`config.mk`:
```
export PLATFORM = ihp-sg13g2
export DESIGN_NAME = id_stage
export DESIGN_NICKNAME = d
export VERILOG_FILES = /design/src/rtl/id_stage.sv
export SDC_FILE = /design/constraint.sdc
export NUM_CORES = 1
export LEC_CHECK = 0
export BUFFER_PORTS_ARGS = -buffer_cell sg13g2_buf_2
export CAP_MARGIN = 20
export CELL_PAD_IN_SITES_DETAIL_PLACEMENT = 0
export CELL_PAD_IN_SITES_GLOBAL_PLACEMENT = 1
export CORE_MARGIN = 25
export CORE_UTILIZATION = 34
export CTS_CLUSTER_DIAMETER = 50
export CTS_CLUSTER_SIZE = 4
export DETAILED_ROUTE_END_ITERATION = 6
export PLACE_DENSITY = 0.76
export RECOVER_POWER = 100
export SLEW_MARGIN = 20
export SYNTH_ARGS = -nofsm -noshare
export SYNTH_HDL_FRONTEND = slang
export SYNTH_SLANG_ARGS = --single-unit
```
`constraint.sdc`:
```
create_clock -name clk -period 1.8 [get_ports clk]
set_input_delay 0 -clock clk [delete_from_list [all_inputs] [get_ports clk]]
set_output_delay 0 -clock clk [all_outputs]
set_load 0.01 [all_outputs]
```
`src/rtl/id_stage.sv`:
```
// Decode stage: decodes the MIPS subset, resolves branches and jumps,
// detects operand hazards and registers the ID_EX bundle for EX.
module id_stage #(
    parameter int LOAD_BR_STALL = 2,
    parameter int ALU_BR_STALL  = 1
) (
    input  logic         clk,
    input  logic         rst_n,
    input  logic [63:0]  IF_ID,
    input  logic [1:0]   status,
    input  logic [31:0]  rs_data,
    input  logic [31:0]  rt_data,
    output logic [4:0]   rs_addr,
    output logic [4:0]   rt_addr,
    output logic [31:0]  branch_target,
    output logic [31:0]  jump_target,
    output logic [31:0]  jr_target,
    output logic [2:0]   select_PC_next,
    output logic         PC_IF_ID_Write,
    output logic         undef_instr,
    output logic [152:0] ID_EX
);

    localparam logic [5:0] OP_R     = 6'h00;
    localparam logic [5:0] OP_J     = 6'h02;
    localparam logic [5:0] OP_JAL   = 6'h03;
    localparam logic [5:0] OP_BEQ   = 6'h04;
    localparam logic [5:0] OP_BNE   = 6'h05;
    localparam logic [5:0] OP_ADDI  = 6'h08;
    localparam logic [5:0] OP_ADDIU = 6'h09;
    localparam logic [5:0] OP_SLTI  = 6'h0A;
    localparam logic [5:0] OP_ANDI  = 6'h0C;
    localparam logic [5:0] OP_ORI   = 6'h0D;
    localparam logic [5:0] OP_LUI   = 6'h0F;
    localparam logic [5:0] OP_LW    = 6'h23;
    localparam logic [5:0] OP_SW    = 6'h2B;

    localparam logic [5:0] F_SLL  = 6'h00;
    localparam logic [5:0] F_SRL  = 6'h02;
    localparam logic [5:0] F_SRA  = 6'h03;
    localparam logic [5:0] F_JR   = 6'h08;
    localparam logic [5:0] F_JALR = 6'h09;
    localparam logic [5:0] F_ADD  = 6'h20;
    localparam logic [5:0] F_ADDU = 6'h21;
    localparam logic [5:0] F_SUB  = 6'h22;
    localparam logic [5:0] F_SUBU = 6'h23;
    localparam logic [5:0] F_AND  = 6'h24;
    localparam logic [5:0] F_OR   = 6'h25;
    localparam logic [5:0] F_XOR  = 6'h26;
    localparam logic [5:0] F_NOR  = 6'h27;
    localparam logic [5:0] F_SLT  = 6'h2A;

    localparam logic [3:0] ALU_ADD = 4'd0;
    localparam logic [3:0] ALU_SUB = 4'd1;
    localparam logic [3:0] ALU_AND = 4'd2;
    localparam logic [3:0] ALU_OR  = 4'd3;
    localparam logic [3:0] ALU_XOR = 4'd4;
    localparam logic [3:0] ALU_NOR = 4'd5;
    localparam logic [3:0] ALU_SLT = 4'd6;
    localparam logic [3:0] ALU_SLL = 4'd7;
    localparam logic [3:0] ALU_SRL = 4'd8;
    localparam logic [3:0] ALU_SRA = 4'd9;
    localparam logic [3:0] ALU_LUI = 4'd10;

    localparam logic [1:0] LD_LOAD  = 2'(LOAD_BR_STALL - 1);
    localparam logic [1:0] ALU_LOAD = 2'(ALU_BR_STALL - 1);
    localparam bit         ALU_STALL_EN = (ALU_BR_STALL != 0);

    logic [31:0] pc4;
    logic [31:0] instr;
    logic [5:0]  opc;
    logic [5:0]  funct;
    logic [4:0]  rs;
    logic [4:0]  rt;
    logic [4:0]  rd;
    logic [15:0] imm;
    logic [31:0] imm_sext;
    logic [31:0] imm_ext;

    logic       undef;
    logic       uses_rs;
    logic       uses_rt;
    logic       is_br;
    logic       br_eq;
    logic       is_jr;
    logic       is_j;
    logic       zext;
    logic       is_lui;
    logic [3:0] alu_op;
    logic       alu_src;
    logic       mem_read;
    logic       mem_write;
    logic       reg_wr;
    logic       mem_to_reg;
    logic       link;
    logic [4:0] dest;

    logic [1:0] stall_cnt;
    logic [1:0] cnt_next;
    logic [4:0] mem_load_dest;

    logic       ex_mem_read;
    logic       ex_reg_write;
    logic [4:0] ex_dest;
    logic       br_jr;
    logic       dep_ex;
    logic       dep_mem;
    logic       haz_a;
    logic       haz_b_ld;
    logic       haz_b_alu;
    logic       haz_m;
    logic       quiet;
    logic       stall;
    logic       taken;
    logic       bubble;
    logic [152:0] id_ex_next;

    assign pc4      = IF_ID[63:32];
    assign instr    = IF_ID[31:0];
    assign opc      = instr[31:26];
    assign funct    = instr[5:0];
    assign rs       = instr[25:21];
    assign rt       = instr[20:16];
    assign rd       = instr[15:11];
    assign imm      = instr[15:0];
    assign imm_sext = {{16{imm[15]}}, imm};
    assign imm_ext  = is_lui ? {imm, 16'h0000} :
                      zext   ? {16'h0000, imm} : imm_sext;

    // Instruction decode into control fields and operand usage.
    always_comb begin
        undef      = 1'b0;
        uses_rs    = 1'b0;
        uses_rt    = 1'b0;
        is_br      = 1'b0;
        br_eq      = 1'b0;
        is_jr      = 1'b0;
        is_j       = 1'b0;
        zext       = 1'b0;
        is_lui     = 1'b0;
        alu_op     = ALU_ADD;
        alu_src    = 1'b0;
        mem_read   = 1'b0;
        mem_write  = 1'b0;
        reg_wr     = 1'b0;
        mem_to_reg = 1'b0;
        link       = 1'b0;
        dest       = rt;
        unique case (1'b1)
            (opc == OP_R): begin
                dest    = rd;
                uses_rs = 1'b1;
                uses_rt = 1'b1;
                reg_wr  = 1'b1;
                unique case (1'b1)
                    (funct == F_ADD), (funct == F_ADDU): alu_op = ALU_ADD;
                    (funct == F_SUB), (funct == F_SUBU): alu_op = ALU_SUB;
                    (funct == F_AND): alu_op = ALU_AND;
                    (funct == F_OR):  alu_op = ALU_OR;
                    (funct == F_XOR): alu_op = ALU_XOR;
                    (funct == F_NOR): alu_op = ALU_NOR;
                    (funct == F_SLT): alu_op = ALU_SLT;
                    (funct == F_SLL): begin
                        alu_op  = ALU_SLL;
                        uses_rs = 1'b0;
                    end
                    (funct == F_SRL): begin
                        alu_op  = ALU_SRL;
                        uses_rs = 1'b0;
                    end
                    (funct == F_SRA): begin
                        alu_op  = ALU_SRA;
                        uses_rs = 1'b0;
                    end
                    (funct == F_JR): begin
                        is_jr   = 1'b1;
                        uses_rt = 1'b0;
                        reg_wr  = 1'b0;
                    end
                    (funct == F_JALR): begin
                        is_jr   = 1'b1;
                        uses_rt = 1'b0;
                        link    = 1'b1;
                    end
                    default: begin
                        undef   = 1'b1;
                        uses_rs = 1'b0;
                        uses_rt = 1'b0;
                        reg_wr  = 1'b0;
                    end
                endcase
            end
            (opc == OP_LW): begin
                uses_rs    = 1'b1;
                alu_src    = 1'b1;
                mem_read   = 1'b1;
                reg_wr     = 1'b1;
                mem_to_reg = 1'b1;
            end
            (opc == OP_SW): begin
                uses_rs   = 1'b1;
                uses_rt   = 1'b1;
                alu_src   = 1'b1;
                mem_write = 1'b1;
            end
            (opc == OP_ADDI), (opc == OP_ADDIU): begin
                uses_rs = 1'b1;
                alu_src = 1'b1;
                reg_wr  = 1'b1;
            end
            (opc == OP_ANDI): begin
                uses_rs = 1'b1;
                alu_src = 1'b1;
                reg_wr  = 1'b1;
                zext    = 1'b1;
                alu_op  = ALU_AND;
            end
            (opc == OP_ORI): begin
                uses_rs = 1'b1;
                alu_src = 1'b1;
                reg_wr  = 1'b1;
                zext    = 1'b1;
                alu_op  = ALU_OR;
            end
            (opc == OP_SLTI): begin
                uses_rs = 1'b1;
                alu_src = 1'b1;
                reg_wr  = 1'b1;
                alu_op  = ALU_SLT;
            end
            (opc == OP_LUI): begin
                alu_src = 1'b1;
                reg_wr  = 1'b1;
                is_lui  = 1'b1;
                alu_op  = ALU_LUI;
            end
            (opc == OP_BEQ): begin
                uses_rs = 1'b1;
                uses_rt = 1'b1;
                is_br   = 1'b1;
                br_eq   = 1'b1;
                alu_op  = ALU_SUB;
            end
            (opc == OP_BNE): begin
                uses_rs = 1'b1;
                uses_rt = 1'b1;
                is_br   = 1'b1;
                alu_op  = ALU_SUB;
            end
            (opc == OP_J): is_j = 1'b1;
            (opc == OP_JAL): begin
                is_j   = 1'b1;
                link   = 1'b1;
                reg_wr = 1'b1;
                dest   = 5'd31;
            end
            default: undef = 1'b1;
        endcase
    end

    assign ex_mem_read  = ID_EX[4];
    assign ex_reg_write = ID_EX[2];
    assign ex_dest      = ID_EX[14:10];
    assign br_jr        = is_br | is_jr;

    assign dep_ex  = (ex_dest != 5'd0) &&
                     ((uses_rs && rs == ex_dest) ||
                      (uses_rt && rt == ex_dest));
    assign dep_mem = (mem_load_dest != 5'd0) &&
                     ((uses_rs && rs == mem_load_dest) ||
                      (uses_rt && rt == mem_load_dest));

    assign haz_a     = !br_jr && ex_mem_read && dep_ex;
    assign haz_b_ld  = br_jr && ex_reg_write && ex_mem_read && dep_ex;
    assign haz_b_alu = br_jr && ex_reg_write && !ex_mem_read &&
                       dep_ex && ALU_STALL_EN;
    assign haz_m     = br_jr && dep_mem && (stall_cnt != 2'd0);

    assign quiet = (status == 2'b00);
    assign stall = quiet && ((stall_cnt != 2'd0) ||
                   haz_a || haz_b_ld || haz_b_alu || haz_m);
    assign taken = is_br && (br_eq ? (rs_data == rt_data)
                                   : (rs_data != rt_data));

    assign rs_addr        = rs;
    assign rt_addr        = rt;
    assign branch_target  = pc4 + {imm_sext[29:0], 2'b00};
    assign jump_target    = {pc4[31:28], instr[25:0], 2'b00};
    assign jr_target      = rs_data;
    assign undef_instr    = undef;
    assign PC_IF_ID_Write = !stall;
    assign select_PC_next = (!quiet || stall) ? 3'b000
                                              : {taken, is_j, is_jr};

    assign bubble = !quiet || stall || undef || (instr == 32'h0);

    // Next stall count: a running count only winds down, never reloads.
    always_comb begin
        cnt_next = 2'd0;
        if (!quiet)
            cnt_next = 2'd0;
        else if (stall_cnt != 2'd0)
            cnt_next = stall_cnt - 2'd1;
        else if (haz_b_ld)
            cnt_next = LD_LOAD;
        else if (haz_b_alu)
            cnt_next = ALU_LOAD;
    end

    // Pack the ID_EX bundle, or a bubble.
    always_comb begin
        id_ex_next = '0;
        if (!bubble)
            id_ex_next = {pc4, rs_data, rt_data, imm_ext, rs, rt, dest,
                          alu_op, alu_src, mem_read, mem_write,
                          reg_wr && (dest != 5'd0), mem_to_reg, link};
    end

    // Pipeline register, stall counter and MEM-stage load tracker.
    always_ff @(posedge clk or negedge rst_n) begin
        if (!rst_n) begin
            ID_EX         <= '0;
            stall_cnt     <= 2'd0;
            mem_load_dest <= 5'd0;
        end else begin
            ID_EX         <= id_ex_next;
            stall_cnt     <= cnt_next;
            mem_load_dest <= ex_mem_read ? ex_dest : 5'd0;
        end
    end

endmodule
```
-- After elaboration in Yosys (flattened, before gate mapping)
Index checks and enable logic that the tools add are counted.
- $add $sub $neg: 2
- equality and inequality tests: 31
- multiplexer cells: 32
- bitwise gates (word level): 1
- reduce and logical (&&, ||, !) cells: 53
- operators by type and width (kind ; count):
    $mux W153 ; 1
    $eq A6 B6 Y1 const B ; 11
    $mux W32 ; 2
    $eq A6 B4 Y1 const B ; 8
    $pmux W4 S9 ; 1
    $add A32 B32 Y32 ; 1
    $eq A32 B32 Y1 ; 1
    $logic_not A32 Y1 ; 1
    $ne A32 B32 Y1 ; 1
    $eq A6 B2 Y1 const B ; 4
    $pmux W4 S6 ; 1
    $reduce_or A12 Y1 ; 2
    $eq A5 B5 Y1 ; 4
    $logic_and A1 B1 Y1 ; 18
    $mux W1 ; 17
    $reduce_or A8 Y1 ; 2
    $reduce_bool A5 Y1 ; 3
    $reduce_or A14 Y1 ; 1
    $reduce_or A13 Y1 ; 1
    $eq A6 B3 Y1 const B ; 2
    $logic_not A6 Y1 ; 2
    $reduce_or A11 Y1 ; 1
    $pmux W1 S2 ; 5
    $pmux W5 S2 ; 1
    12 further kinds ; 28
- register bits after elaboration: 160
- input bits: 132
- output and inout bits: 264
- logic and storage cells: 122

-- Logic depth before layout (Yosys ltp)
Gate-level depths: netlist of the first run.
- depth in word-level cells: 17
- gate-level depth with buffers: 14
- depth with buffers taken out: 9

-- Worst setup path before layout of the first run
Ideal clock, no wire load.
- path type: in2reg
- start point: input IF_ID[30]
- end point: register ID_EX[40]
- library setup time: 0.118 ns
- arrival time: 1.536 ns
- required time: 1.682 ns
- slack: 0.146 ns
- cell stages on the path: 13
- buffers on the path: 5
- cell sequence: buf_8 -> or4_1 -> buf_4 -> nor4_2 -> a221oi_1 -> or4_1 -> a221oi_1 -> nor4_2 -> buf_4 -> nor2b_1 -> buf_4 -> buf_8 -> and2_1
- word-level cells in the longest chain between the ends: 16
- elaborated cells on any way between the ends: 53
- classes of those cells: eq/ne: 12; mux: 8; bitwise: 1; reduce/logical: 32
- ends and longest elaborated chain (item ; RTL line ; RTL):
    start: declaration ; 9 ; input logic [63:0] IF_ID,
    $eq A6 B6 Y1, or another cell as far along ; 193 ; (opc == OP_LW): begin
    $reduce_or A9 Y1 (no source line), or another cell as far along ; -- ;
    $pmux W1 S2 or $mux W1 (tied branches) ; 149 ; unique case (1'b1)
    $logic_and A1 B1 Y1, or another cell as far along ; 267 ; ((uses_rs && rs == ex_dest) ||
    $logic_or A1 B1 Y1 or $logic_not A1 Y1 (tied branches) ; 267, 273 ;
    $logic_and A1 B1 Y1, on equally long branches ; 266, 273 ;
    $logic_and A1 B1 Y1 ; 273 ; assign haz_a = !br_jr && ex_mem_read && dep_ex;
    $logic_or A1 B1 Y1 ; 280 ; assign stall = quiet && ((stall_cnt != 2'd0) ||
    $logic_or A1 B1 Y1 (3 in series) ; 281 ; haz_a || haz_b_ld || haz_b_alu || haz_m);
    $logic_and A1 B1 Y1 ; 280 ;
    $logic_or A1 B1 Y1 (3 in series) ; 295 ; assign bubble = !quiet || stall || undef || (instr == 32'h0);
    $mux W153 * ; 313 ; if (!bubble)
    net id_ex_next[40] ; 116 ; logic [152:0] id_ex_next;
    end signal: assignment ; 326 ; ID_EX <= id_ex_next;
    end: declaration ; 21 ; output logic [152:0] ID_EX
The timed path passes the listed nets; every way through them passes the cells marked *.

-- Worst setup path in the final report of the first run
- start point: input IF_ID[1]
- end point: output branch_target[29]
- word-level cells in the longest chain between the ends: 1
- ends and longest elaborated chain (item ; RTL line ; RTL):
    $add A32 B32 Y32 ; 287 ; assign branch_target = pc4 + {imm_sext[29:0], 2'b00};
    end: declaration ; 15 ; output logic [31:0] branch_target,
No other way between the ends.

==> impl_results.md, run 1 <==
* Status: complete, but fails checks
* Failing checks: fanout limit
* Max-cap viol count at 0
* Antenna Violating Nets Remaining at 0
* Post-synthesis sequential area ratio at between 50% and 60%
* Metal4 Wirelength at 1370 um
* Starting DRT DRC Count at 578
* Core area at 0.0421 mm2
* Vias in the first global route at roughly 8,500
* Tmin final at 1.74 ns
* # diodes at 0
* Gpl congestion at 0.629
* Worst-Margin Slew at ~0.34 ns
* Vias per inst at 5.60
* WP data required at 1.80 ns
* Max Clock Skew at 0.00795 ns
* CTS tree: done
* WL final at 50,500 um
* Worst-path clk slew at 0.03 ns
* Chip width at 257 um
* Largest net degree at the start of global routing at 17
* Initial Utilization at 34.6%
* Critical path type: primary input to primary output
* Pwr/cell area at 451 mW/mm2
* First-pass GRT wire length at 71,200 um
* Crit path DAT at 1.74 ns
* Final period utilization at 96.7%
* Synthesized cell area at 0.0146 mm2
* Share of layout cells above drive strength 1 at between 15 and 20%
* Crit end category: primary output
* Worst hold slack at 0.0369 ns
* Wirelength per Cell at 34.9 um
* Top-level port count at 396
* Cell row count at 54
* CTS sink cnt at 154
* Synth Register Bits at around 150
* H-tree depth at 5
* Worst hold path class: primary input to flip-flop
* Initial antenna violation count at 0
* Syn-to-layout area delta at 47.0%
* Reg-to-Reg Start: ID_EX[11]
* CTS buffer count at 49
* Top post-synthesis cells by area: dfrbpq_1 52%, and2_1 8.3%, buf_1 5.8%
* Routed wl Metal3 at 23,400 um
* Leak Pwr at 1440 nW
* Post-Syn Instances at 878
* Metal2 wire length at ~26,000 um
* Die Y at 257 um
* Largest area contributor in the netlist: dfrbpq_1
* Number of distinct library cells after synthesis at 32
* Tapcell count at 0
* Syn avg cell area at 16.6 um2
* Residual DRC at 0
* Ys Warns at 1
* Clock latency at the later pin of the worst-skew pair at 0.37 ns
* Max-slew headroom at 86.5%
* Vias at 8,113
* Clock Tree Buf Depth at 3
* VDD IR max at about 0.009 V
* # setup viols final at 0
* Final #Nets at approximately 1,600
* Tot Pwr at 9.68 mW
* Fillcell total at 2,495
* CP Max Fanout at 8
* Startpoint Class: primary input
* Worst Setup SP: IF_ID[1]
* Port bufs at 393
* Share of Yosys cell area claimed by the top area cell type at 51.8%
* Die Area at 0.0661 mm2
* Max-fanout violation count at 1
* Grt total ovfl at 0
* Hold Crit Start: IF_ID[26]
* Clock Tree Root: buf_8
* Max Freq at 575 MHz
* TritonRoute pass-1 iters at 5
* Final hold violations at 0
* Max-slew violation count at 0
* Hpwl dp at 38,500 um
* Total track usage at 9.86%
[power breakdown]
group          internal (mW)  switching, mW
Combinational          0.525          0.574
Clock                   2.64           1.22
Sequential              4.71         0.0110
[kinds of logic after synthesis]
group,synth area share (%)
other,0.0498
buffers and inverters,8.64
XOR/XNOR,8.66
AO/OA/AOI/OAI,7.18
AND/OR/NAND/NOR,23.7
flip-flops,51.8
[Yosys cell counts]
master and count:
dfrbpq_1 154, and2_1 134, buf_1 117, nand2_1 54, xor2_1 48, nor2_1 47, xnor2_1 39, o21ai_1 38
a21oi_1 36, nor4_1 22, inv_1 21, nor3_1 20, nand3_1 19, or2_1 17, a22oi_1 13, nand2b_1 12
a221oi_1 10, and3_1 10, buf_4 10, nand4_1 10, nand3b_1 9, nor2b_1 8, a21o_1 7, and4_1 6
buf_8 6, or3_1 3, nor4_2 2, or4_1 2, buf_2 1, nand2b_2 1, nor3_2 1, tielo 1
[registers in the layout (all words and copies together), names as in the netlist]
name,flops
ID_EX,152
stall_cnt,2
[cell type report]
class	count	area, um2	area share [%]
inverters	21	116	0.542
flip-flops and latches	154	7550	35.2
tie cells	2	14.5	0.0677
clock buffers	49	1500	7.02
repair buffers	649	6420	29.9
clock inverters	6	32.7	0.152
multi-input cells	568	5800	27.1
[placed cells by master (no fill, tap or decap), types with 19 or more instances in the layout]
master and n:
xor2_1 48, dlygate4sd3_1 139, buf_2 174, o21ai_1 38, nand3_1 19, xnor2_1 39, nor2_1 47, a21oi_1 33
nand2_1 54, and2_1 134, nor4_1 21, nor3_1 19, inv_1 26, buf_8 40, buf_1 327, dfrbpq_1 152
[worst paths after layout]
| kind | endpoint | slack, ns | cells after the start |
|---|---|---|---|
| setup / recovery | branch_target[29] | 0.06 | 15 |
| hold / removal | ID_EX[55] | 0.04 | 5 |
| setup reg to reg | ID_EX[124] | 0.14 | 11 |
| hold reg to reg | stall_cnt[0] | 0.27 | 1 |
| max in group asynchronous | ID_EX[71] | 0.95 | 4 |
| min in group asynchronous | ID_EX[132] | 0.26 | 2 |
[repair_timing]
| item | in CTS | in global routing |
|---|---|---|
| setup endpoints to repair | 1 | 23 |
| pin swaps | 1 | 9 |
| hold buffers | 139 | 0 |
| resized for setup | 0 | 13 |
| setup buffers | 2 | 11 |
| endpoints found under the hold margin | 148 | 0 |
[worst max-delay path: stages]
cell	delay (ns)
buf_2	0.10
inv_2	0.05
o21ai_1	0.15
a221oi_1	0.11
buf_2	0.11
buf_1	0.07
o21ai_1	0.14
nand4_1	0.13
o21ai_1	0.15
buf_2	0.14
o21ai_1	0.12
buf_2	0.13
nand3_1	0.04
nand3b_1	0.15
buf_2	0.13
[stage by stage]
step	TNS [ns]	setup slack, ns	cells	utilization, %	instance area (um2)
after floorplan	0	0.146	879	-	14600
after global placement	-0.0180	-0.0180	1241	42.5	17900
after detailed placement	-1.65	-0.166	1242	42.5	17900
after CTS	0	0.0309	1438	51.6	21700
after global routing	-0.0612	-0.0306	1449	50.9	21400
final	0	0.0594	1449	50.9	21400
[per-layer routing]
layer   part of all wire [%]  up-vias  GRT usage [%]
Metal4                   2.7        2          0.376
Metal1                     -     4084              -
Metal5                 0.048        -              0
Metal3                    46      179           16.1
Metal2                    51     3848           23.7
No activity file was read; power rests on OpenSTA's default activity.
==> run 2: changes to the inputs <==
--- a/config.mk
+++ b/config.mk
@@ -16,2 +16,3 @@
 export DETAILED_ROUTE_END_ITERATION = 6
+export GPL_TIMING_DRIVEN = 1
 export PLACE_DENSITY = 0.76
==> constraint.sdc (replaced) <==
create_clock -name clk -period 1.8 [get_ports clk]
set_input_delay 0.54 -clock clk [delete_from_list [all_inputs] [get_ports clk]]
set_output_delay 0.54 -clock clk [all_outputs]
set_load 0.01 [all_outputs]
==> run 2 against run 1 <==
- the flow finishes with violations (fanout limit, setup timing)
- register-to-register slack is essentially flat
- global-route usage grew 0.18 points
- largest power group unchanged
- non-clock buffer count grew 139
- clock power is essentially flat
- utilization grew 4.0 points
- critical endpoint is now branch_target[28]
- design area grew 7.8%
- sequential cell count is the same
- critical path type unchanged
- fmax shrank 34%
- routed wire length grew 2.6%
==> impl_results.md, run 2 (synthesis gave the netlist of run 1 again) <==
* RSZ-0062 raised after global routing: yes
* Gpl congestion at 0.633 (+0.56%)
* Worst-Margin Slew at 0.310 ns (-0.0286 ns)
* Pwr/cell area at 425 mW/mm2 (-5.8%)
* CTS sink cnt at 154 (unchanged)
* Final #Nets at 1,716 (+8.8%)
* Hold Crit Start: stall_cnt[0]
* Cell row count at 54 (unchanged)
* Top-level port count at 396 (unchanged)
* Commonest non-fill, non-tap cells in the layout: 517 x buf_1, 205 x buf_2, 154 x dfrbpq_1
* Comb power frac at 12.4% (+1.0 points)
* Max Clock Skew at 0.00620 ns (-0.00175 ns)
* Clk network pwr share at 39.6% (-0.3 points)
* Initial Utilization at 34.6% (unchanged)
* Port bufs at 393 (unchanged)
* Clock latency at the later pin of the worst-skew pair at 0.37 ns (about the same)
* Worst hold path class: flip-flop to flip-flop
* CTS buffer count at 49 (unchanged)
* Max-slew headroom at 87.6% (+1.1 points)
* WL final at 51,900 um (+2.6%)
* Max-slew violation count at 0 (unchanged)
* Max-cap viol count at 0 (unchanged)
* Total track usage at 10.0% (+0.18 points)
* Critical path type: primary input to primary output
* Leak Pwr at 1370 nW (-4.8%)
* Worst-path clk slew at 0.03 ns (about the same)
* Tot Pwr at 9.82 mW (+1.5%)
* Commonest non-fill, non-tap cell in the layout: buf_1
* H-tree depth at 5 (unchanged)
* Reg-to-Reg Start: ID_EX[10]
* Top reg by flops: ID_EX
* Internal power at 7.94 mW (+0.86%)
* Syn-to-layout area delta at 58.6%
* Final hold violations at 0 (unchanged)
* Final period utilization at 147% (+50 points)
* Sw Pwr at 1.88 mW (+4.4%)
* Crit path DAT at 2.10 ns (+0.36 ns)
* Clock Tree Root: buf_8
* Max FFs per register at 152 (unchanged)
* Status: complete, but fails checks
* Initial antenna violation count at 0 (unchanged)
* Grt total ovfl at 0 (unchanged)
* Crit end category: primary output
* WP data required at 1.26 ns (-0.54 ns)
* Switch share at 19.1% (+0.53 points)
* Sequential fraction of design power at 48.0% (-0.8 points)
* Core area at 0.0421 mm2 (unchanged)
* First-pass GRT wire length at 72,400 um (+1.8%)
* PnR worst setup slack at -0.839 ns (-0.898 ns)
* Max Freq at 379 MHz (-34%)
* Clock Tree Buf Depth at 3 (unchanged)
* Residual DRC at 0 (unchanged)
* Vias at 8,644 (+6.5%)
* TritonRoute pass-1 iters at 4 (-1)
* Antenna Violating Nets Remaining at 0 (unchanged)
* Chip width at 257 um (unchanged)
* FF-to-FF path depth at 12 (+1)
* Vias per inst at 5.44 (-2.8%)
* Die Area at 0.0661 mm2 (unchanged)
* # diodes at 0 (unchanged)
* CTS tree: done
* Final design utilization at 54.9% (+4.0 points)
* Max-fanout violation count at 1 (unchanged)
* Starting DRT DRC Count at 466 (-19%)
* # setup viols final at 184 (+184)
* Hpwl dp at 42,300 um (+9.9%)
* Die Y at 257 um (unchanged)
* CP Max Fanout at 4 (-4)
* Vias in the first global route at 8,955 (+5.2%)
* Top flop regs: ID_EX x152, stall_cnt x2
* Tapcell count at 0 (unchanged)
* Wirelength per Cell at 32.7 um (-6.3%)
* VDD IR max at 0.0205 V (+120%)
* Share of layout cells above drive strength 1 at 24.6% (+7.7 points)
* Worst Setup SP: IF_ID[43]
* Tmin final at 2.64 ns (+0.898 ns)
* Largest net degree at the start of global routing at 17 (unchanged)
* Failing checks: fanout limit, setup timing
* Startpoint Class: primary input
* Cells on Worst Hold Path at 1 (-4)
-- run 2: changes by cell type in the layout (fill, tap and decap cells not counted), moves of 24 or more --
| cell | delta |
|---|---|
| dlygate4sd3_1 | -139 |
| buf_8 | +29 |
| buf_16 | +29 |
| buf_2 | +31 |
| buf_1 | +190 |
| a21oi_2 | +24 |
| a21oi_1 | -24 |
-- run 2: metrics by stage --
step                setup WS, ns  hold slack, ns  TNS (ns)  std cells  cell area (um2)
CTS                       -0.783           0.275    -30.94       1581            23100
global placement          -0.900           0.258   -106.83       1487            20000
detailed placement        -0.954           0.268   -103.99       1487            20000
global route              -0.933           0.295    -50.82       1588            23100
floorplan                 -0.567           0.245    -58.78        879            14800
finish                    -0.839           0.278    -39.22       1588            23100
-- run 2: area by class of cell --
type	instances	area [um2]
clock inverter	6	32.7
sequential	154	7540
multi-input combinational	568	6110
clock buffer	49	1500
tie	2	14.5
timing repair buffer	788	7790
fill	2392	19000
inverter	21	116
-- run 2: path summary, 6_finish.rpt --
check / slack (ns) / end
worst min-delay path: 0.28 / stall_cnt[0]
max in group asynchronous: 0.47 / ID_EX[7]
worst max register to register: 0.13 / ID_EX[123]
min in group asynchronous: 0.60 / ID_EX[16]
worst max-delay path: -0.84 / branch_target[28]
worst min register to register: 0.28 / stall_cnt[0]
-- run 2: repair_timing --
| item | in CTS | in global routing |
|---|---|---|
| resized for setup | 125 | 66 |
| setup buffers | 45 | 11 |
| setup endpoints to repair | 181 | 185 |
| pin swaps | 95 | 40 |
| hold buffers | 0 | 0 |
-- run 2: layer usage --
| layer | global-route usage [%] | vias to the layer above | share of wire, % | wire, um |
|---|---|---|---|---|
| Metal5 | 0 | - | 0 | 0 |
| Metal4 | 0.0132 | 0 | 2.2 | 1120 |
| Metal3 | 17.0 | 198 | 48 | 24600 |
| Metal2 | 23.8 | 4061 | 50 | 26100 |
| Metal1 | - | 4385 | - | - |
-- run 2: power groups by stage --
stage	logic [mW]	clock network (mW)	registers, mW
2_1_floorplan	0.444	0	4.77
3_3_place_gp	1.06	0	4.75
3_5_place_dp	1.07	0	4.76
4_1_cts	1.20	3.93	4.72
5_1_grt	1.32	4.11	4.71
6_report	1.21	3.89	4.71
-- run 2: critical path, stage by stage --
cell	delay (ns)
buf_8	0.06
xnor2_1	0.10
buf_1	0.09
nor4_2	0.16
buf_2	0.12
o21ai_1	0.05
nand3_1	0.07
buf_1	0.10
and4_1	0.17
a21o_2	0.15
nand2_2	0.06
a221oi_1	0.18
or2_1	0.14
buf_2	0.10
==> run 3: changes to the inputs <==
ABC_CLOCK_PERIOD_IN_PS = 1800   (was unset)
PLACE_DENSITY = unset   (was 0.76)
PLACE_DENSITY_LB_ADDON = 0.15   (was unset)
==> run 3 against run 2 <==
- the run still ends with fanout limit, setup timing unresolved
- register-to-register slack got worse by 0.09 ns
- sequential cell count unchanged
- clock power barely moved
- non-clock buffer count is 4 lower
- count of clock-buffer cells in the layout unchanged
- total power is 1.5% lower
- sequential share of layout area rose by 2.1 points
- critical path depth grew 18
- global-route usage down 0.22 points
- die area did not move
- final cell count down 0.25%
- setup slack better by 0.020 ns
- critical path type is now primary input to flip-flop
- critical endpoint is now ID_EX[6]
- largest power group unchanged
==> impl_results.md, run 3 (synthesis gave the netlist of run 1 again) <==
* Routed wl Metal3 at 23,800 um (-3.6%)
* Grt total ovfl at 0 (unchanged)
* First-pass GRT wire length at 70,100 um (-3.2%)
* Critical path type: primary input to flip-flop
* TritonRoute pass-1 iters at 4 (unchanged)
* Final period utilization at 146% (-1.1 points)
* Internal power at 7.84 mW (-1.3%)
* Worst-path clk slew at 0.02 ns (about the same)
* Top reg by flops: ID_EX
* Gpl congestion at 0.640 (+1.1%)
* Pwr/cell area at 446 mW/mm2 (+5.0%)
* Cell row count at 54 (unchanged)
* Worst hold path class: flip-flop to flip-flop
* Vias at 8,420 (-2.6%)
* Slowest stage delay, CP at 0.12 ns (-0.06 ns)
* Switch share at 19.0% (-0.16 points)
* Commonest non-fill, non-tap cell in the layout: buf_1
* Residual DRC at 0 (unchanged)
* Initial antenna violation count at 0 (unchanged)
* Crit end category: flip-flop
* Wirelength per Cell at 32.3 um (-1.2%)
* Worst-Margin Slew at 0.347 ns (+0.0367 ns)
* Metal2 wire length at 26,400 um (+1.2%)
* Port bufs at 393 (unchanged)
* Final hold violations at 0 (unchanged)
* Tot Pwr at 9.68 mW (-1.5%)
* WP data required at 2.03 ns (+0.77 ns)
* Vias per inst at 5.32 (-2.3%)
* CTS buffer count at 49 (unchanged)
* Cts hold-fix bufs at 0 (unchanged)
* Total track usage at 9.82% (-0.22 points)
* Max Clock Skew at 0.00702 ns (+0.000821 ns)
* Clk network pwr share at 40.1% (+0.5 points)
* Total placed cells including tap cells at 1,487 (unchanged)
* Share of layout cells above drive strength 1 at 19.9% (-4.7 points)
* Final Non-Filler Cells at 1,584 (-0.25%)
* Leak Pwr at 1390 nW (+1.6%)
* Sw Pwr at 1.84 mW (-2.3%)
* VDD IR max at 0.0149 V (-27%)
* Final #Nets at 1,712 (-0.23%)
* Max-fanout violation count at 1 (unchanged)
* Chip width at 257 um (unchanged)
* Die Y at 257 um (unchanged)
* Tapcell count at 0 (unchanged)
* Hpwl dp at 43,000 um (+1.7%)
* # diodes at 0 (unchanged)
* CP Max Fanout at 2 (-2)
* Core area at 0.0421 mm2 (unchanged)
* Crit-path slowest cell: nor4_1
* WL final at 51,100 um (-1.4%)
* Vias in the first global route at 8,627 (-3.7%)
* CTS sink cnt at 154 (unchanged)
* Die Area at 0.0661 mm2 (unchanged)
* Max-slew headroom at 86.2% (-1.5 points)
* Top-level port count at 396 (unchanged)
* Largest net degree at the start of global routing at 17 (unchanged)
* Top flop regs: ID_EX x152, stall_cnt x2
* Startpoint Class: primary input
* PnR worst setup slack at -0.819 ns (+0.0196 ns)
* Max-slew violation count at 0 (unchanged)
* Area taken by multi-input logic gates at 0.00592 mm2 (-3.0%)
* Most used cell, CP: buf_1
* Clock Tree Buf Depth at 3 (unchanged)
* Max-cap viol count at 0 (unchanged)
* Clock latency at the later pin of the worst-skew pair at 0.37 ns (about the same)
* Sequential fraction of design power at 48.7% (+0.7 points)
* Highest routed metal layer: Metal4
* Clock Tree Root: buf_8
* Metal4 Wirelength at 968 um (-14%)
* Fillcell total at 2,582 (+7.9%)
* Max Freq at 382 MHz (+0.75%)
* Antenna Violating Nets Remaining at 0 (unchanged)
* Commonest non-fill, non-tap cells in the layout: 548 x buf_1, 209 x buf_2, 154 x dfrbpq_1
* Failing checks: fanout limit, setup timing
* Tmin final at 2.62 ns (-0.0196 ns)
* Crit path DAT at 2.85 ns (+0.75 ns)
* # setup viols final at 185 (+0.54%)
* FF+latch area at 0.00754 mm2 (unchanged)
* Status: complete, but fails checks
* RSZ-0062 raised after global routing: yes
* Comb power frac at 11.2% (-1.2 points)
* Max FFs per register at 152 (unchanged)
* H-tree depth at 5 (unchanged)
* CTS tree: done
* Syn-to-layout area delta at 48.8%
* Starting DRT DRC Count at 459 (-1.5%)
* Initial Utilization at 34.6% (unchanged)
-- run 3: cell types whose count changed in the layout (fill, tap and decap cells not counted), moves of 17 or more --
cell | before | now
buf_8 | 69 | 52
buf_1 | 517 | 548
a21oi_2 | 27 | 4
buf_16 | 45 | 20
a21oi_1 | 9 | 32
-- run 3: per-stage QoR --
| step | hold WS [ns] | util (%) | setup TNS (ns) | cell area, um2 | worst slack, ns |
|---|---|---|---|---|---|
| CTS | 0.270 | 51.8 | -40.23 | 21800 | -0.770 |
| finish | 0.275 | 51.5 | -58.56 | 21700 | -0.819 |
| global placement | 0.257 | 47.6 | -103.90 | 20000 | -0.810 |
| global route | 0.283 | 51.5 | -84.14 | 21700 | -0.968 |
| detailed placement | 0.263 | 47.6 | -109.45 | 20000 | -0.809 |
| floorplan | 0.245 | - | -58.78 | 14800 | -0.567 |
-- run 3: final timing paths --
check / startpoint / end / slack (ns) / cells past startpoint
setup / recovery: IF_ID[1] / ID_EX[6] / -0.82 / 32
hold / removal: stall_cnt[0] / stall_cnt[0] / 0.28 / 1
setup reg to reg: ID_EX[14] / ID_EX[85] / 0.04 / 14
hold reg to reg: stall_cnt[0] / stall_cnt[0] / 0.28 / 1
max in group asynchronous: rst_n / ID_EX[95] / 0.51 / 4
min in group asynchronous: rst_n / ID_EX[55] / 0.64 / 2
-- run 3: metal layers --
layer,up-vias,track usage [%]
Metal5,-,0
Metal4,0,0
Metal3,140,16.4
Metal2,3915,23.6
Metal1,4365,-
-- run 3: layout make-up --
class | instances | area share [%]
tie cells | 2 | 0.0669
flip-flops and latches | 154 | 34.8
clock inverters | 6 | 0.151
clock buffers | 49 | 6.93
repair buffers | 784 | 30.2
inverters | 21 | 0.535
multi-input cells | 568 | 27.3
-- run 3: power groups by stage --
stage	logic [mW]	registers, mW	clock network [mW]
after detailed placement	1.07	4.75	0
final	1.08	4.71	3.89
after floorplan	0.444	4.77	0
after CTS	1.10	4.71	3.93
after global routing	1.19	4.71	4.09
after global placement	1.07	4.75	0
-- run 3: worst max-delay path, delay by kind of cell --
family | cells | cell delay (ns)
buf+inv | 26 | 1.74
simple gates | 4 | 0.36
compound gates | 2 | 0.17
-- run 3: what timing repair did --
action                     in CTS  in global routing
setup buffers                  12                 33
pin swaps                      26                 32
resized for setup              27                 18
setup endpoints to repair     185                187
